--- config.mk ---
export PLATFORM = ihp-sg13g2
export DESIGN_NAME = uart_rx
export DESIGN_NICKNAME = d
export VERILOG_FILES = /design/src/rtl/uart_pkg.sv /design/src/rtl/uart_sync.sv /design/src/rtl/uart_rx.sv
export SDC_FILE = /design/constraint.sdc
export NUM_CORES = 1
export LEC_CHECK = 0
export ABC_AREA = 1
export BUFFER_PORTS_ARGS = -buffer_cell sg13g2_buf_4
export CAP_MARGIN = 25
export CORE_UTILIZATION = 35
export CTS_BUF_LIST = sg13g2_buf_4 sg13g2_buf_8
export DETAILED_ROUTE_END_ITERATION = 10
export GPL_TIMING_DRIVEN = 0
export PLACE_DENSITY_LB_ADDON = 0.1
export SYNTH_ARGS = -nofsm -noshare
export SYNTH_HDL_FRONTEND = slang
export SYNTH_SLANG_ARGS = --single-unit
export TNS_END_PERCENT = 1
--- constraint.sdc ---
create_clock -name clk -period 2.1 [get_ports clk]
set_input_delay 0.42 -clock clk [delete_from_list [all_inputs] [get_ports clk]]
set_output_delay 0.42 -clock clk [all_outputs]
set_load 0.02 [all_outputs]
--- src/rtl/uart_pkg.sv ---
// Shared UART types, constants and the clocks-per-bit helper.
// The PARITY state exists only when UART_RX_PARITY_EN is defined.
package uart_pkg;

   localparam int UART_DATA_BITS = 8;
   localparam int UART_IDX_W     = $clog2(UART_DATA_BITS);

   typedef enum logic [2:0] {
      ST_IDLE,
      ST_START,
      ST_DATA,
`ifdef UART_RX_PARITY_EN
      ST_PARITY,
`endif
      ST_STOP,
      ST_BREAK
   } uart_rx_state_t;

   // Rounded clocks per bit; shared with the transmitter side.
   function automatic int uart_div(input int clk_hz, input int baud);
      return (clk_hz + baud / 2) / baud;
   endfunction

endpackage

--- src/rtl/uart_sync.sv ---
// N-flop synchronizer for an asynchronous single-bit input, with a selectable reset value.
// Latency N cycles; no flow control.
module uart_sync #(
   parameter int   N       = 2,
   parameter logic RST_VAL = 1'b1
) (
   input  logic clk,
   input  logic rst,
   input  logic i_async,
   output logic o_sync
);

   logic [N-1:0] r_ff;

   if (N < 2) begin : g_bad_n
      $error("uart_sync: N must be at least 2");
   end

   always_ff @(posedge clk) begin
      if (rst) begin
         r_ff <= {N{RST_VAL}};
      end else begin
         r_ff <= {r_ff[N-2:0], i_async};
      end
   end

   assign o_sync = r_ff[N-1];

endmodule

--- src/rtl/uart_rx.sv ---
// UART receiver: 8N1 (8E1 with UART_RX_PARITY_EN), mid-bit sampling, byte out on a single-entry valid/ready register.
// A byte completing while the register is full and not being accepted is dropped with an overrun pulse.
module uart_rx
   import uart_pkg::*;
#(
   parameter int CLK_FREQ_HZ = 153_600,
   parameter int BAUD        = 9600
) (
   input  logic       clk,
   input  logic       rst,
   input  logic       rx_i,
   output logic [7:0] data_o,
   output logic       valid_o,
   input  logic       ready_i,
   output logic       frame_err_o,
   output logic       overrun_o,
   output logic       parity_err_o
);

   localparam int DIV = uart_div(CLK_FREQ_HZ, BAUD);
   localparam int CW  = $clog2(DIV);
   localparam logic [CW-1:0]         CNT_HALF = CW'(DIV / 2 - 1);
   localparam logic [CW-1:0]         CNT_FULL = CW'(DIV - 1);
   localparam logic [UART_IDX_W-1:0] IDX_LAST = UART_IDX_W'(UART_DATA_BITS - 1);

   if (DIV < 4) begin : g_bad_div
      $error("uart_rx: clocks per bit must be at least 4");
   end

   uart_rx_state_t            r_state;
   uart_rx_state_t            w_state_nxt;
   logic [CW-1:0]             r_cnt;
   logic [CW-1:0]             w_cnt_nxt;
   logic [UART_IDX_W-1:0]     r_idx;
   logic [UART_IDX_W-1:0]     w_idx_nxt;
   logic [UART_DATA_BITS-1:0] r_shift;
   logic [UART_DATA_BITS-1:0] w_shift_nxt;
   logic [7:0]                r_data;
   logic                      r_valid;
   logic                      r_frame_err;
   logic                      r_overrun;
   logic                      w_rx_s;
   logic                      w_cnt_zero;
   logic                      w_deliver;
   logic                      w_frame_err;
   logic                      w_par_bad;
`ifdef UART_RX_PARITY_EN
   logic                      r_par;
   logic                      w_par_nxt;
   logic                      w_par_err;
   logic                      r_par_err;
`endif

   uart_sync #(
      .N       (2),
      .RST_VAL (1'b1)
   ) u_sync (
      .clk     (clk),
      .rst     (rst),
      .i_async (rx_i),
      .o_sync  (w_rx_s)
   );

   assign w_cnt_zero = (r_cnt == '0);

`ifdef UART_RX_PARITY_EN
   // Even parity: the received parity bit must equal the XOR of the data bits.
   assign w_par_bad = (^r_shift) != r_par;
`else
   assign w_par_bad = 1'b0;
`endif

   always_ff @(posedge clk) begin
      if (rst) begin
         r_state <= ST_IDLE;
         r_cnt   <= '0;
         r_idx   <= '0;
         r_shift <= '0;
`ifdef UART_RX_PARITY_EN
         r_par   <= 1'b0;
`endif
      end else begin
         r_state <= w_state_nxt;
         r_cnt   <= w_cnt_nxt;
         r_idx   <= w_idx_nxt;
         r_shift <= w_shift_nxt;
`ifdef UART_RX_PARITY_EN
         r_par   <= w_par_nxt;
`endif
      end
   end

   always_comb begin
      w_state_nxt = r_state;
      w_cnt_nxt   = r_cnt;
      w_idx_nxt   = r_idx;
      w_shift_nxt = r_shift;
      w_deliver   = 1'b0;
      w_frame_err = 1'b0;
`ifdef UART_RX_PARITY_EN
      w_par_nxt   = r_par;
      w_par_err   = 1'b0;
`endif

      case (r_state)
         ST_IDLE: begin
            if (!w_rx_s) begin
               w_cnt_nxt   = CNT_HALF;
               w_state_nxt = ST_START;
            end
         end

         ST_START: begin
            if (!w_cnt_zero) begin
               w_cnt_nxt = r_cnt - CW'(1);
            end else if (!w_rx_s) begin
               w_cnt_nxt   = CNT_FULL;
               w_idx_nxt   = '0;
               w_state_nxt = ST_DATA;
            end else begin
               w_state_nxt = ST_IDLE;
            end
         end

         ST_DATA: begin
            if (!w_cnt_zero) begin
               w_cnt_nxt = r_cnt - CW'(1);
            end else begin
               w_shift_nxt[r_idx] = w_rx_s;
               w_cnt_nxt          = CNT_FULL;
               if (r_idx == IDX_LAST) begin
`ifdef UART_RX_PARITY_EN
                  w_state_nxt = ST_PARITY;
`else
                  w_state_nxt = ST_STOP;
`endif
               end else begin
                  w_idx_nxt = r_idx + UART_IDX_W'(1);
               end
            end
         end

`ifdef UART_RX_PARITY_EN
         ST_PARITY: begin
            if (!w_cnt_zero) begin
               w_cnt_nxt = r_cnt - CW'(1);
            end else begin
               w_par_nxt   = w_rx_s;
               w_cnt_nxt   = CNT_FULL;
               w_state_nxt = ST_STOP;
            end
         end
`endif

         ST_STOP: begin
            if (!w_cnt_zero) begin
               w_cnt_nxt = r_cnt - CW'(1);
            end else if (!w_rx_s) begin
               // Framing error wins over parity; BREAK absorbs a held-low line.
               w_frame_err = 1'b1;
               w_state_nxt = ST_BREAK;
            end else if (w_par_bad) begin
`ifdef UART_RX_PARITY_EN
               w_par_err   = 1'b1;
`endif
               w_state_nxt = ST_IDLE;
            end else begin
               w_deliver   = 1'b1;
               w_state_nxt = ST_IDLE;
            end
         end

         ST_BREAK: begin
            if (w_rx_s) begin
               w_state_nxt = ST_IDLE;
            end
         end

         default: begin
            w_state_nxt = ST_IDLE;
         end
      endcase
   end

   // Holding register: a same-cycle accept frees the slot for the new byte.
   always_ff @(posedge clk) begin
      if (rst) begin
         r_data      <= '0;
         r_valid     <= 1'b0;
         r_frame_err <= 1'b0;
         r_overrun   <= 1'b0;
`ifdef UART_RX_PARITY_EN
         r_par_err   <= 1'b0;
`endif
      end else begin
         r_frame_err <= w_frame_err;
         r_overrun   <= 1'b0;
`ifdef UART_RX_PARITY_EN
         r_par_err   <= w_par_err;
`endif
         if (w_deliver) begin
            if (!r_valid || ready_i) begin
               r_data  <= r_shift;
               r_valid <= 1'b1;
            end else begin
               r_overrun <= 1'b1;
            end
         end else if (r_valid && ready_i) begin
            r_valid <= 1'b0;
         end
      end
   end

   assign data_o      = r_data;
   assign valid_o     = r_valid;
   assign frame_err_o = r_frame_err;
   assign overrun_o   = r_overrun;
`ifdef UART_RX_PARITY_EN
   assign parity_err_o = r_par_err;
`else
   assign parity_err_o = 1'b0;
`endif

endmodule

==> key figures, run 1 <==
Timing
  • Worst-Margin Slew: between 0.2 and 0.25 ns
  • Layout Skew: about 0.0028 ns
  • Final Worst Setup Slack: roughly 0.87 ns
  • Final period utilization: between 50% and 60%
  • Hold Vio Cnt, Final: 0
  • Pins Over Slew Limit: 0
  • Total Neg Setup Slack: 0 ns
  • Final setup viols: 0
  • Minimum clock period after layout: between 1 and 1.5 ns
  • Unrepaired setup endpoints after global routing: false
  • Highest clock rate: 813 MHz
  • Slew headroom: 90.4%
  • Max-fanout violation count: 0

Floorplan
  • IO Pins: 16
  • Die Y: approximately 130 um
  • Die footprint: 16300 um2
  • # rows: 24
  • Core region area: 8360 um2
  • Starting Density: 35.9%
  • Die X: between 100 and 150 um
  • # Taps: 0

Critical path
  • CP endpoint kind: flop
  • CP Class: in -> reg
  • R2r startpoint: r_cnt[0]$_SDFFE_PP0P_
  • WP buf/inv: 5
  • Crit. path cell count: 7
  • Setup crit start kind: primary input
  • CP top delay family: buffers and inverters
  • Reg-to-Reg End: r_shift[0]$_SDFFE_PP0P_
  • Crit-path max FO: 8
  • CP Launch Point: rst
  • Crit path to: r_shift[4]$_SDFFE_PP0P_
  • Critical Path, Cell by Cell: buf_1, buf_1, inv_1, buf_1, buf_1, nand2_1, nor2b_2
  • Setup slack, reg-to-reg: a little under 0.9 ns
  • Slowest CP cell: buf_1
  • WP data required: 2.20 ns
  • CP arrival: 1.33 ns
  • R2r worst-path depth: 8
  • Max stage delay on crit path: 0.19 ns
  • CP dominant cell by count: buf_1

Clock tree
  • Clock slew at reported path FFs: 0.04 ns
  • Total CTS buffers: 9
  • Root Driver: buf_4
  • H-Tree Depth: 3
  • Clock sink count: 31
  • Post-CTS Resized: 0
  • Clock buffer depth: 2
  • CTS tree: built
  • Clock Latency Late Sink: 0.22 ns
  • Post-CTS setup buffers: 0
  • Cts hold-fix bufs: 0

Detailed routing
  • Detailed Route WL: 4720 um
  • Via count: 1304
  • DRT Pass-1 Iters: 4
  • Via density: 4.94
  • # DRC: 0
  • Detail Route Antenna Nets: 0
  • Initial DRC count: 60
  • WL/cell: 17.9 um

Logic synthesis
  • Syn avg cell area: 14.6 um2
  • Share of the synthesized area in the top cell type: around half
  • Cells after Synth: between 200 and 250
  • Seq/Total Area, Yosys: approximately half
  • Synth Register Bits: 31
  • Dominant cells by area after synthesis: dfrbpq_1 51%, nand2_1 11%, nor2_1 8.5%
  • Synth unique cells: 21
  • Yosys warns: 1
  • Post-Syn Area: 3000 um2
  • Post-synth top area cell: dfrbpq_1

Power
  • Leak pwr: 0.305 uW
  • PwrDens: 455 nW/um2
  • Comb pwr share: 24.4%
  • Psw: 421 uW
  • Clock power frac: between 15 and 20%
  • Switch share: 25.8%
  • Internal cell power: between 1000 and 1500 uW
  • Flop pwr share: 57.5%
  • Maximum VDD drop: 4.62 mV
  • Total power: 1630 uW

Cells and area
  • N_diodes: 0
  • Share of layout cells above drive strength 1: 16.3%
  • Fill cells: 555
  • Area Overhead vs Synth: 19.5%
  • Layout Nets: 269

Run status
  • Outcome: completed

Min path
  • Hold crit path type: reg -> reg

Placement
  • Setup slack at placement: 0.613 ns
  • Post-DP HPWL: 3650 um
  • RD Place Congestion: 0.447
  • PortBufs: 13

GRT
  • First-pass GRT wire length: 7860 um
  • Antenna violations before repair: 0
  • Vias in the first global route: 1366
  • Global route total overflow: 0
  • GRT Total Usage: about 4.6%
  • Largest net degree at the start of global routing: 9

Run
  • Max Cap Viol: 0
layout by cell type (no fill, tap or decap), drive strengths merged:
cell type / instances
a21oi: 8
buf: 34
dfrbpq: 31
inv: 19
nand2: 46
nand2b: 9
nand3: 15
nand4: 3
nor2: 37
nor2b: 13
nor3: 14
o21ai: 2
tiehi: 31
tielo: 1
xnor2: 1
through the flow:
step           cells  util [%]  cell area (um2)  hold WS, ns
4_1_cts          264      42.9             3590        0.277
6_report         264      42.9             3590        0.272
3_3_place_gp     248      40.7             3410        0.254
5_1_grt          264      42.9             3590        0.294
2_1_floorplan    235         -             3220        0.253
3_5_place_dp     254      41.3             3450        0.262
final cells by class:
class	instances	area (um2)	share of cell area [%]
Sequential cell	31	1520	42.4
Multi-Input combinational cell	148	1300	36.3
Tie cell	32	232	6.48
Timing Repair Buffer	19	232	6.48
Clock buffer	9	131	3.64
Inverter	18	114	3.19
Buffer	6	50.8	1.42
Clock inverter	1	5.44	0.152
routing by layer:
metal   GRT usage, %  routed length (um)  up-vias
Metal4             0                  78        0
Metal1             -                   -      758
Metal3          7.72                2220       16
Metal5             0                   0        -
Metal2          10.9                2420      530
synth_stat cells:
cell type	instances
nand2_1	45
nor2_1	35
dfrbpq_1	31
inv_1	15
nand3_1	15
nor3_2	10
nand2b_1	9
nor2b_1	9
a21oi_1	8
buf_1	5
nor2b_2	4
nor3_1	4
inv_4	3
nand4_1	3
nor2_2	2
o21ai_1	2
buf_4	1
nand2_2	1
tiehi	1
tielo	1
xnor2_1	1
power groups by stage:
stage               clock network, uW  registers [uW]  logic, uW
floorplan                           0             944        304
global placement                    0             947        387
detailed placement                  0             948        401
CTS                               312             939        403
global route                      341             945        458
finish                            295             938        398
state kept, by name (all words and copies together), names as in the netlist:
register / flops
r_cnt: 4
overrun_o: 1
frame_err_o: 1
u_sync.r_ff: 2
data_o: 8
r_shift: 8
valid_o: 1
r_state: 3
r_idx: 3
how the worst min path moves through the flow:
stage,startpoint,endpoint,cells past startpoint
final,u_sync.r_ff[0]$_SDFF_PP1_,u_sync.r_ff[1]$_SDFF_PP1_,1
after global routing,u_sync.r_ff[0]$_SDFF_PP1_,u_sync.r_ff[1]$_SDFF_PP1_,1
after CTS,u_sync.r_ff[0]$_SDFF_PP1_,u_sync.r_ff[1]$_SDFF_PP1_,1
after detailed placement,u_sync.r_ff[0]$_SDFF_PP1_,u_sync.r_ff[1]$_SDFF_PP1_,1
after global placement,u_sync.r_ff[0]$_SDFF_PP1_,u_sync.r_ff[1]$_SDFF_PP1_,1
after floorplan,u_sync.r_ff[0]$_SDFF_PP1_,u_sync.r_ff[1]$_SDFF_PP1_,1
logic make-up after synthesis:
group,count (synthesis),synth area share (%)
AOI/OAI and AO/OA,10,3.02
xor gates and xnor gates,1,0.484
buffers and inverters,24,5.51
DFF,31,50.6
other,2,0.484
and+or+nand+nor,137,39.9
Note: power is estimated with default switching activity, not from simulation.
==> inputs of run 2 (changes only) <==
==> constraint.sdc (replaced) <==
create_clock -name clk -period 1.2 [get_ports clk]
set_input_delay 0.24 -clock clk [delete_from_list [all_inputs] [get_ports clk]]
set_output_delay 0.24 -clock clk [all_outputs]
set_load 0.02 [all_outputs]
==> run 2 against run 1 <==
Compared with the run above: non-clock buffer count is 3 higher; largest power group unchanged; die area stayed put; critical path type is now reg -> reg; total power is 78% higher; clock-buffer cell count stayed put; hold slack worse by 0.10 ns.
==> key figures, run 2 (synthesis gave the netlist of run 1 again) <==
Run status
  • Outcome: completed

Run
  • Max Cap Viol: 0 (unchanged)

Power
  • Internal cell power: 2160 uW (+79%)
  • Total power: 2910 uW (+78%)
  • Switch share: 25.7% (-0.14 points)
  • Leak pwr: 0.304 uW (-0.39%)
  • Clock power frac: 17.9% (-0.2 points)
  • Psw: 746 uW (+77%)
  • Comb pwr share: 25.6% (+1.2 points)
  • Maximum VDD drop: 8.20 mV (+77%)
  • PwrDens: 798 nW/um2 (+75%)
  • Flop pwr share: 56.6% (-0.9 points)

Cells and area
  • N_diodes: 0 (unchanged)
  • Commonest non-fill, non-tap cell in the layout: nand2_1
  • Share of layout cells above drive strength 1: 18.4% (+2.1 points)
  • Most frequent cells in the layout: 45 x nand2_1, 33 x nor2_1, 31 x tiehi
  • Fin cells: 267 (+1.1%)
  • Layout Nets: 272 (+1.1%)
  • Area Overhead vs Synth: 21.4%

Min path
  • Worst hold start: rx_i
  • Hold crit path type: in -> reg
  • Hold Path Depth: 2 (+1)
  • Hold worst-path end: u_sync.r_ff[0]$_SDFF_PP1_

Clock tree
  • Clock slew at reported path FFs: 0.04 ns (about the same)
  • Root Driver: buf_4
  • Clock buffer depth: 2 (unchanged)
  • Clock sink count: 31 (unchanged)
  • Cts hold-fix bufs: 0 (unchanged)
  • H-Tree Depth: 3 (unchanged)
  • CTS tree: built
  • Total CTS buffers: 9 (unchanged)
  • Clock Latency Late Sink: 0.22 ns (about the same)

Critical path
  • CP Class: reg -> reg
  • CP dominant cell by count: buf_4
  • CP arrival: 1.22 ns (-0.11 ns)
  • Slowest CP cell: dfrbpq_2
  • Max stage delay on crit path: 0.20 ns (about the same)
  • CP top delay family: simple AND/OR/NAND/NOR gates
  • CP endpoint kind: flop
  • Crit-path max FO: 8 (unchanged)
  • WP data required: 1.30 ns (-0.90 ns)
  • R2r startpoint: r_cnt[0]$_SDFFE_PP0P_
  • Critical Path, Cell by Cell: nor2_2, nand3_1, buf_4, buf_4, nor3_2, buf_1, nand2_1, nand2b_1, nor2b_1
  • Setup crit start kind: flop
  • Reg-to-Reg End: r_shift[5]$_SDFFE_PP0P_
  • WP buf/inv: 3 (-2)
  • R2r worst-path depth: 9 (+1)
  • Setup slack, reg-to-reg: 0.08 ns (-0.81 ns)

Detailed routing
  • Detailed Route WL: 4720 um (about the same)
  • WL/cell: 17.7 um (-1.1%)
  • Wire length on Metal2: 2450 um (+0.99%)
  • Metal4 WL: 59 um (-24%)
  • Detail Route Antenna Nets: 0 (unchanged)
  • Via density: 4.93 (-0.29%)
  • Via count: 1315 (+0.84%)
  • # DRC: 0 (unchanged)
  • Initial DRC count: 82 (+37%)
  • DRT Pass-1 Iters: 4 (unchanged)
  • WL Metal3: 2210 um (about the same)

Timing
  • Final Worst Setup Slack: 0.0797 ns (-0.791 ns)
  • Highest clock rate: 893 MHz
  • WHS: 0.171 ns (-0.102 ns)
  • Pins Over Slew Limit: 0 (unchanged)
  • Final setup viols: 0 (unchanged)
  • Unrepaired setup endpoints after global routing: true
  • Slew headroom: 91.5% (+1.1 points)
  • Worst-Margin Slew: 0.214 ns (-0.0275 ns)
  • Final period utilization: 93.4%
  • Hold Vio Cnt, Final: 0 (unchanged)
  • Minimum clock period after layout: 1.12 ns
  • Total Neg Setup Slack: 0 ns (unchanged)
  • Layout Skew: 0.00296 ns (+0.000132 ns)
  • Max-fanout violation count: 0 (unchanged)

Placement
  • RD Place Congestion: 0.447 (unchanged)
  • PortBufs: 13 (unchanged)
  • Setup slack at placement: -0.107 ns (-0.720 ns)
  • Placed cell count: 254 (unchanged)
  • Post-DP HPWL: 3650 um (unchanged)

Floorplan
  • # rows: 24 (unchanged)
  • IO Pins: 16 (unchanged)
  • Die X: 128 um (unchanged)
  • Starting Density: 35.9% (unchanged)
  • Die footprint: 16300 um2 (unchanged)
  • Die Y: 128 um (unchanged)
  • Core region area: 8360 um2 (unchanged)
  • # Taps: 0 (unchanged)

GRT
  • GRT Total Usage: 4.57% (unchanged)
  • First-pass GRT wire length: 7860 um (unchanged)
  • Vias in the first global route: 1367 (+0.073%)
  • Largest net degree at the start of global routing: 9 (unchanged)
  • Antenna violations before repair: 0 (unchanged)
  • Global route total overflow: 0 (unchanged)
[run 2: worst max path at each step]
stage	cells after the start	slack, ns	start	to
3_3_place_gp	5	0.05	rst	r_shift[0]$_SDFFE_PP0P_
4_1_cts	8	-0.007	r_cnt[0]$_SDFFE_PP0P_	r_shift[1]$_SDFFE_PP0P_
3_5_place_dp	7	-0.11	rst	r_shift[2]$_SDFFE_PP0P_
5_1_grt	9	-0.02	r_cnt[0]$_SDFFE_PP0P_	r_shift[5]$_SDFFE_PP0P_
2_1_floorplan	6	0.26	r_state[2]$_SDFFE_PP0P_	r_shift[0]$_SDFFE_PP0P_
6_report	9	0.08	r_cnt[0]$_SDFFE_PP0P_	r_shift[5]$_SDFFE_PP0P_
[run 2: repair_timing]
action	CTS	global route
cloned	0	0
setup buffers	1	2
resized for setup	0	6
endpoints found under the setup margin	5	26
pin swaps	1	1
[run 2: cell type report]
type / count / area (um2)
repair buffers: 22 / 279
inverters: 18 / 114
clock buffers: 9 / 131
plain buffers: 6 / 50.8
tie cells: 32 / 232
clock inverters: 1 / 5.44
multi-input cells: 148 / 1310
fillers: 547 / 4720
flip-flops and latches: 31 / 1520
[run 2: stage by stage]
step | util (%) | instance area, um2
floorplan | - | 3220
global placement | 40.7 | 3410
detailed placement | 41.3 | 3450
CTS | 43.2 | 3610
global route | 43.6 | 3640
finish | 43.6 | 3640
[run 2: metal layers]
layer	track usage, %	part of all wire [%]	vias up
Metal5	0	0	-
Metal3	7.72	47	16
Metal4	0	1.2	0
Metal2	10.9	52	535
Metal1	-	-	764
[run 2: power by group through the flow]
| stage | Combinational (uW) | Clock (uW) | Sequential, uW |
|---|---|---|---|
| after floorplan | 532 | 0 | 1650 |
| after global placement | 677 | 0 | 1660 |
| after detailed placement | 702 | 0 | 1660 |
| after CTS | 725 | 546 | 1640 |
| after global routing | 852 | 597 | 1660 |
| final | 744 | 519 | 1640 |
[run 2: worst reg2reg max path: stages (launching register included)]
cell and delay (ns):
dfrbpq_2 0.20, nor2_2 0.09, nand3_1 0.08, buf_4 0.09
buf_4 0.09, nor3_2 0.16, buf_1 0.12, nand2_1 0.05
nand2b_1 0.04, nor2b_1 0.08
==> inputs of run 3 (changes only) <==
==> constraint.sdc (replaced) <==
create_clock -name clk -period 1 [get_ports clk]
set_input_delay 0.2 -clock clk [delete_from_list [all_inputs] [get_ports clk]]
set_output_delay 0.2 -clock clk [all_outputs]
set_load 0.02 [all_outputs]
==> run 3 against run 2 <==
Compared with the run above: critical path depth unchanged; clock skew about the same; the run now ends with negative setup slack unresolved; cell area increased by 4.2%; clock power increased by 20%; fmax increased by 8.9%; largest cell class unchanged; clock-buffer cell count unchanged; core utilization increased by 1.8 points; die area unchanged; sequential power increased by 21%; register-to-register slack got worse by 0.11 ns.
==> key figures, run 3 (synthesis gave the netlist of run 1 again) <==
Power
  • Psw: 964 uW (+29%)
  • Comb pwr share: 29.7% (+4.1 points)
  • Maximum VDD drop: 10.4 mV (+27%)
  • Leak pwr: 0.296 uW (-2.5%)
  • Total power: 3700 uW (+27%)
  • PwrDens: 974 nW/um2 (+22%)
  • Switch share: 26.1% (+0.44 points)
  • Internal cell power: 2730 uW (+26%)
  • Flop pwr share: 53.5% (-3.1 points)
  • Clock power frac: 16.8% (-1.1 points)

Timing
  • Minimum clock period after layout: 1.03 ns (-0.0912 ns)
  • Layout Skew: 0.00293 ns (-0.0000350 ns)
  • Highest clock rate: 972 MHz (+8.9%)
  • Pins Over Slew Limit: 0 (unchanged)
  • Final setup viols: 4 (+4)
  • Hold Vio Cnt, Final: 0 (unchanged)
  • Unrepaired setup endpoints after global routing: true
  • Slew headroom: 91.3% (-0.18 points)
  • Worst-Margin Slew: 0.218 ns (+0.00444 ns)
  • Max-fanout violation count: 0 (unchanged)
  • Final Worst Setup Slack: -0.0291 ns (-0.109 ns)
  • Final period utilization: 103% (+9.6 points)

Placement
  • Post-DP HPWL: 3650 um (unchanged)
  • Placed cell count: 254 (unchanged)
  • Cell Area, Placed: 3450 um2 (unchanged)
  • RD Place Congestion: 0.447 (unchanged)
  • PortBufs: 13 (unchanged)
  • Setup slack at placement: -0.267 ns (-0.160 ns)

Critical path
  • WP buf/inv: 3 (unchanged)
  • Max stage delay on crit path: 0.19 ns (about the same)
  • Crit-path max FO: 6 (-2)
  • R2r startpoint: r_cnt[1]$_SDFFE_PP0P_
  • CP arrival: 1.13 ns (-0.09 ns)
  • R2r worst-path depth: 9 (unchanged)
  • Critical Path, Cell by Cell: nor2_2, nand3_1, buf_4, buf_8, nor3_2, buf_1, nand2_1, nand2b_1, nor2b_1
  • Setup crit start kind: flop
  • CP top delay family: simple AND/OR/NAND/NOR gates
  • WP data required: 1.10 ns (-0.20 ns)
  • Setup slack, reg-to-reg: -0.03 ns (-0.11 ns)
  • Reg-to-Reg End: r_shift[5]$_SDFFE_PP0P_
  • CP Class: reg -> reg
  • Slowest CP cell: dfrbpq_2
  • CP endpoint kind: flop

GRT
  • First-pass GRT wire length: 8140 um (+3.6%)
  • GRT Total Usage: 4.71% (+0.14 points)
  • Antenna violations before repair: 0 (unchanged)
  • Largest net degree at the start of global routing: 9 (unchanged)
  • Global route total overflow: 0 (unchanged)
  • Vias in the first global route: 1408 (+3.0%)

Detailed routing
  • Detail Route Antenna Nets: 0 (unchanged)
  • WL/cell: 17.7 um (about the same)
  • Detailed Route WL: 4880 um (+3.4%)
  • # DRC: 0 (unchanged)
  • Initial DRC count: 60 (-27%)
  • Via count: 1348 (+2.5%)
  • Via density: 4.88 (-0.83%)
  • DRT Pass-1 Iters: 4 (unchanged)

Clock tree
  • Root Driver: buf_4
  • Clock slew at reported path FFs: 0.04 ns (about the same)
  • Clock buffer depth: 2 (unchanged)
  • Clock Latency Late Sink: 0.22 ns (about the same)
  • CTS tree: built
  • Clock sink count: 31 (unchanged)
  • Total CTS buffers: 9 (unchanged)
  • H-Tree Depth: 3 (unchanged)

Run status
  • Failing checks: negative setup slack
  • Outcome: finished, violations left

Floorplan
  • Starting Density: 35.9% (unchanged)
  • IO Pins: 16 (unchanged)
  • Die Y: 128 um (unchanged)
  • Core region area: 8360 um2 (unchanged)
  • Die X: 128 um (unchanged)
  • # rows: 24 (unchanged)
  • Die footprint: 16300 um2 (unchanged)
  • # Taps: 0 (unchanged)

Run
  • Max Cap Viol: 0 (unchanged)

Min path
  • Hold worst-path end: u_sync.r_ff[0]$_SDFF_PP1_
  • Worst hold start: rx_i
  • Hold Path Depth: 2 (unchanged)
  • Hold crit path type: in -> reg

Cells and area
  • Layout Nets: 281 (+3.3%)
  • N_diodes: 0 (unchanged)
  • Share of layout cells above drive strength 1: 24.3% (+5.9 points)
  • Most frequent cells in the layout: 41 x nand2_1, 31 x tiehi, 28 x nor2_1
  • Fin cells: 276 (+3.4%)
  • Final Cell Area: 3790 um2 (+4.2%)
  • Commonest non-fill, non-tap cell in the layout: nand2_1
  • Area Overhead vs Synth: 26.5%
  • Fill cells: 545 (-0.37%)
run 3: changes by cell type in the layout (fill, tap and decap cells not counted), moves of 2 or more:
cell	delta
dfrbpq_1	-5
dfrbpq_2	+5
buf_1	+8
nand2_1	-4
buf_8	+2
nor2_1	-5
nor2_2	+5
nand2_2	+4
run 3: what timing repair did:
action | in CTS | in global routing
gates resized for setup | 20 | 8
setup buffers | 10 | 2
pin swaps | 7 | 1
setup endpoints to repair | 27 | 27
hold buffers | 0 | 0
run 3: worst max path at each step:
stage,from,to,slack [ns],cells after the start
3_3_place_gp,r_state[0]$_SDFFE_PP0P_,data_o[2]$_SDFFE_PP0P_,-0.11,8
2_1_floorplan,r_state[2]$_SDFFE_PP0P_,r_shift[0]$_SDFFE_PP0P_,0.06,6
4_1_cts,r_cnt[1]$_SDFFE_PP0P_,r_shift[1]$_SDFFE_PP0P_,-0.06,8
5_1_grt,r_cnt[1]$_SDFFE_PP0P_,r_cnt[2]$_SDFFE_PP0P_,-0.12,9
6_report,r_cnt[1]$_SDFFE_PP0P_,r_shift[5]$_SDFFE_PP0P_,-0.03,9
3_5_place_dp,rst,r_shift[2]$_SDFFE_PP0P_,-0.27,7
run 3: area by class of cell:
cell class	instances	area, um2	area share, %
clock buffer	9	131	3.44
sequential	31	1530	40.3
multi-input combinational	148	1350	35.6
tie	32	232	6.12
inverter	18	123	3.25
clock inverter	1	5.44	0.143
timing repair buffer	31	370	9.76
buffer	6	50.8	1.34
run 3: power by group through the flow:
stage | Sequential (uW) | Combinational, uW | Clock (uW)
3_3_place_gp | 1990 | 812 | 0
5_1_grt | 1990 | 1230 | 718
2_1_floorplan | 1980 | 639 | 0
4_1_cts | 1980 | 1060 | 655
6_report | 1980 | 1100 | 621
3_5_place_dp | 1990 | 843 | 0
run 3: metal layers:
| metal | routed length [um] | GRT usage (%) | part of all wire, % | up-vias |
|---|---|---|---|---|
| Metal1 | - | - | - | 784 |
| Metal2 | 2570 | 11.5 | 53 | 556 |
| Metal3 | 2250 | 7.74 | 46 | 8 |
| Metal4 | 54 | 0 | 1.1 | 0 |
| Metal5 | 0 | 0 | 0 | - |
run 3: through the flow:
| step | TNS, ns | utilization, % | hold WS [ns] |
|---|---|---|---|
| floorplan | 0 | - | 0.253 |
| global placement | -1.87 | 40.7 | 0.254 |
| detailed placement | -5.14 | 41.3 | 0.262 |
| CTS | -0.227 | 44.8 | 0.117 |
| global route | -2.05 | 45.4 | 0.113 |
| finish | -0.0378 | 45.4 | 0.132 |
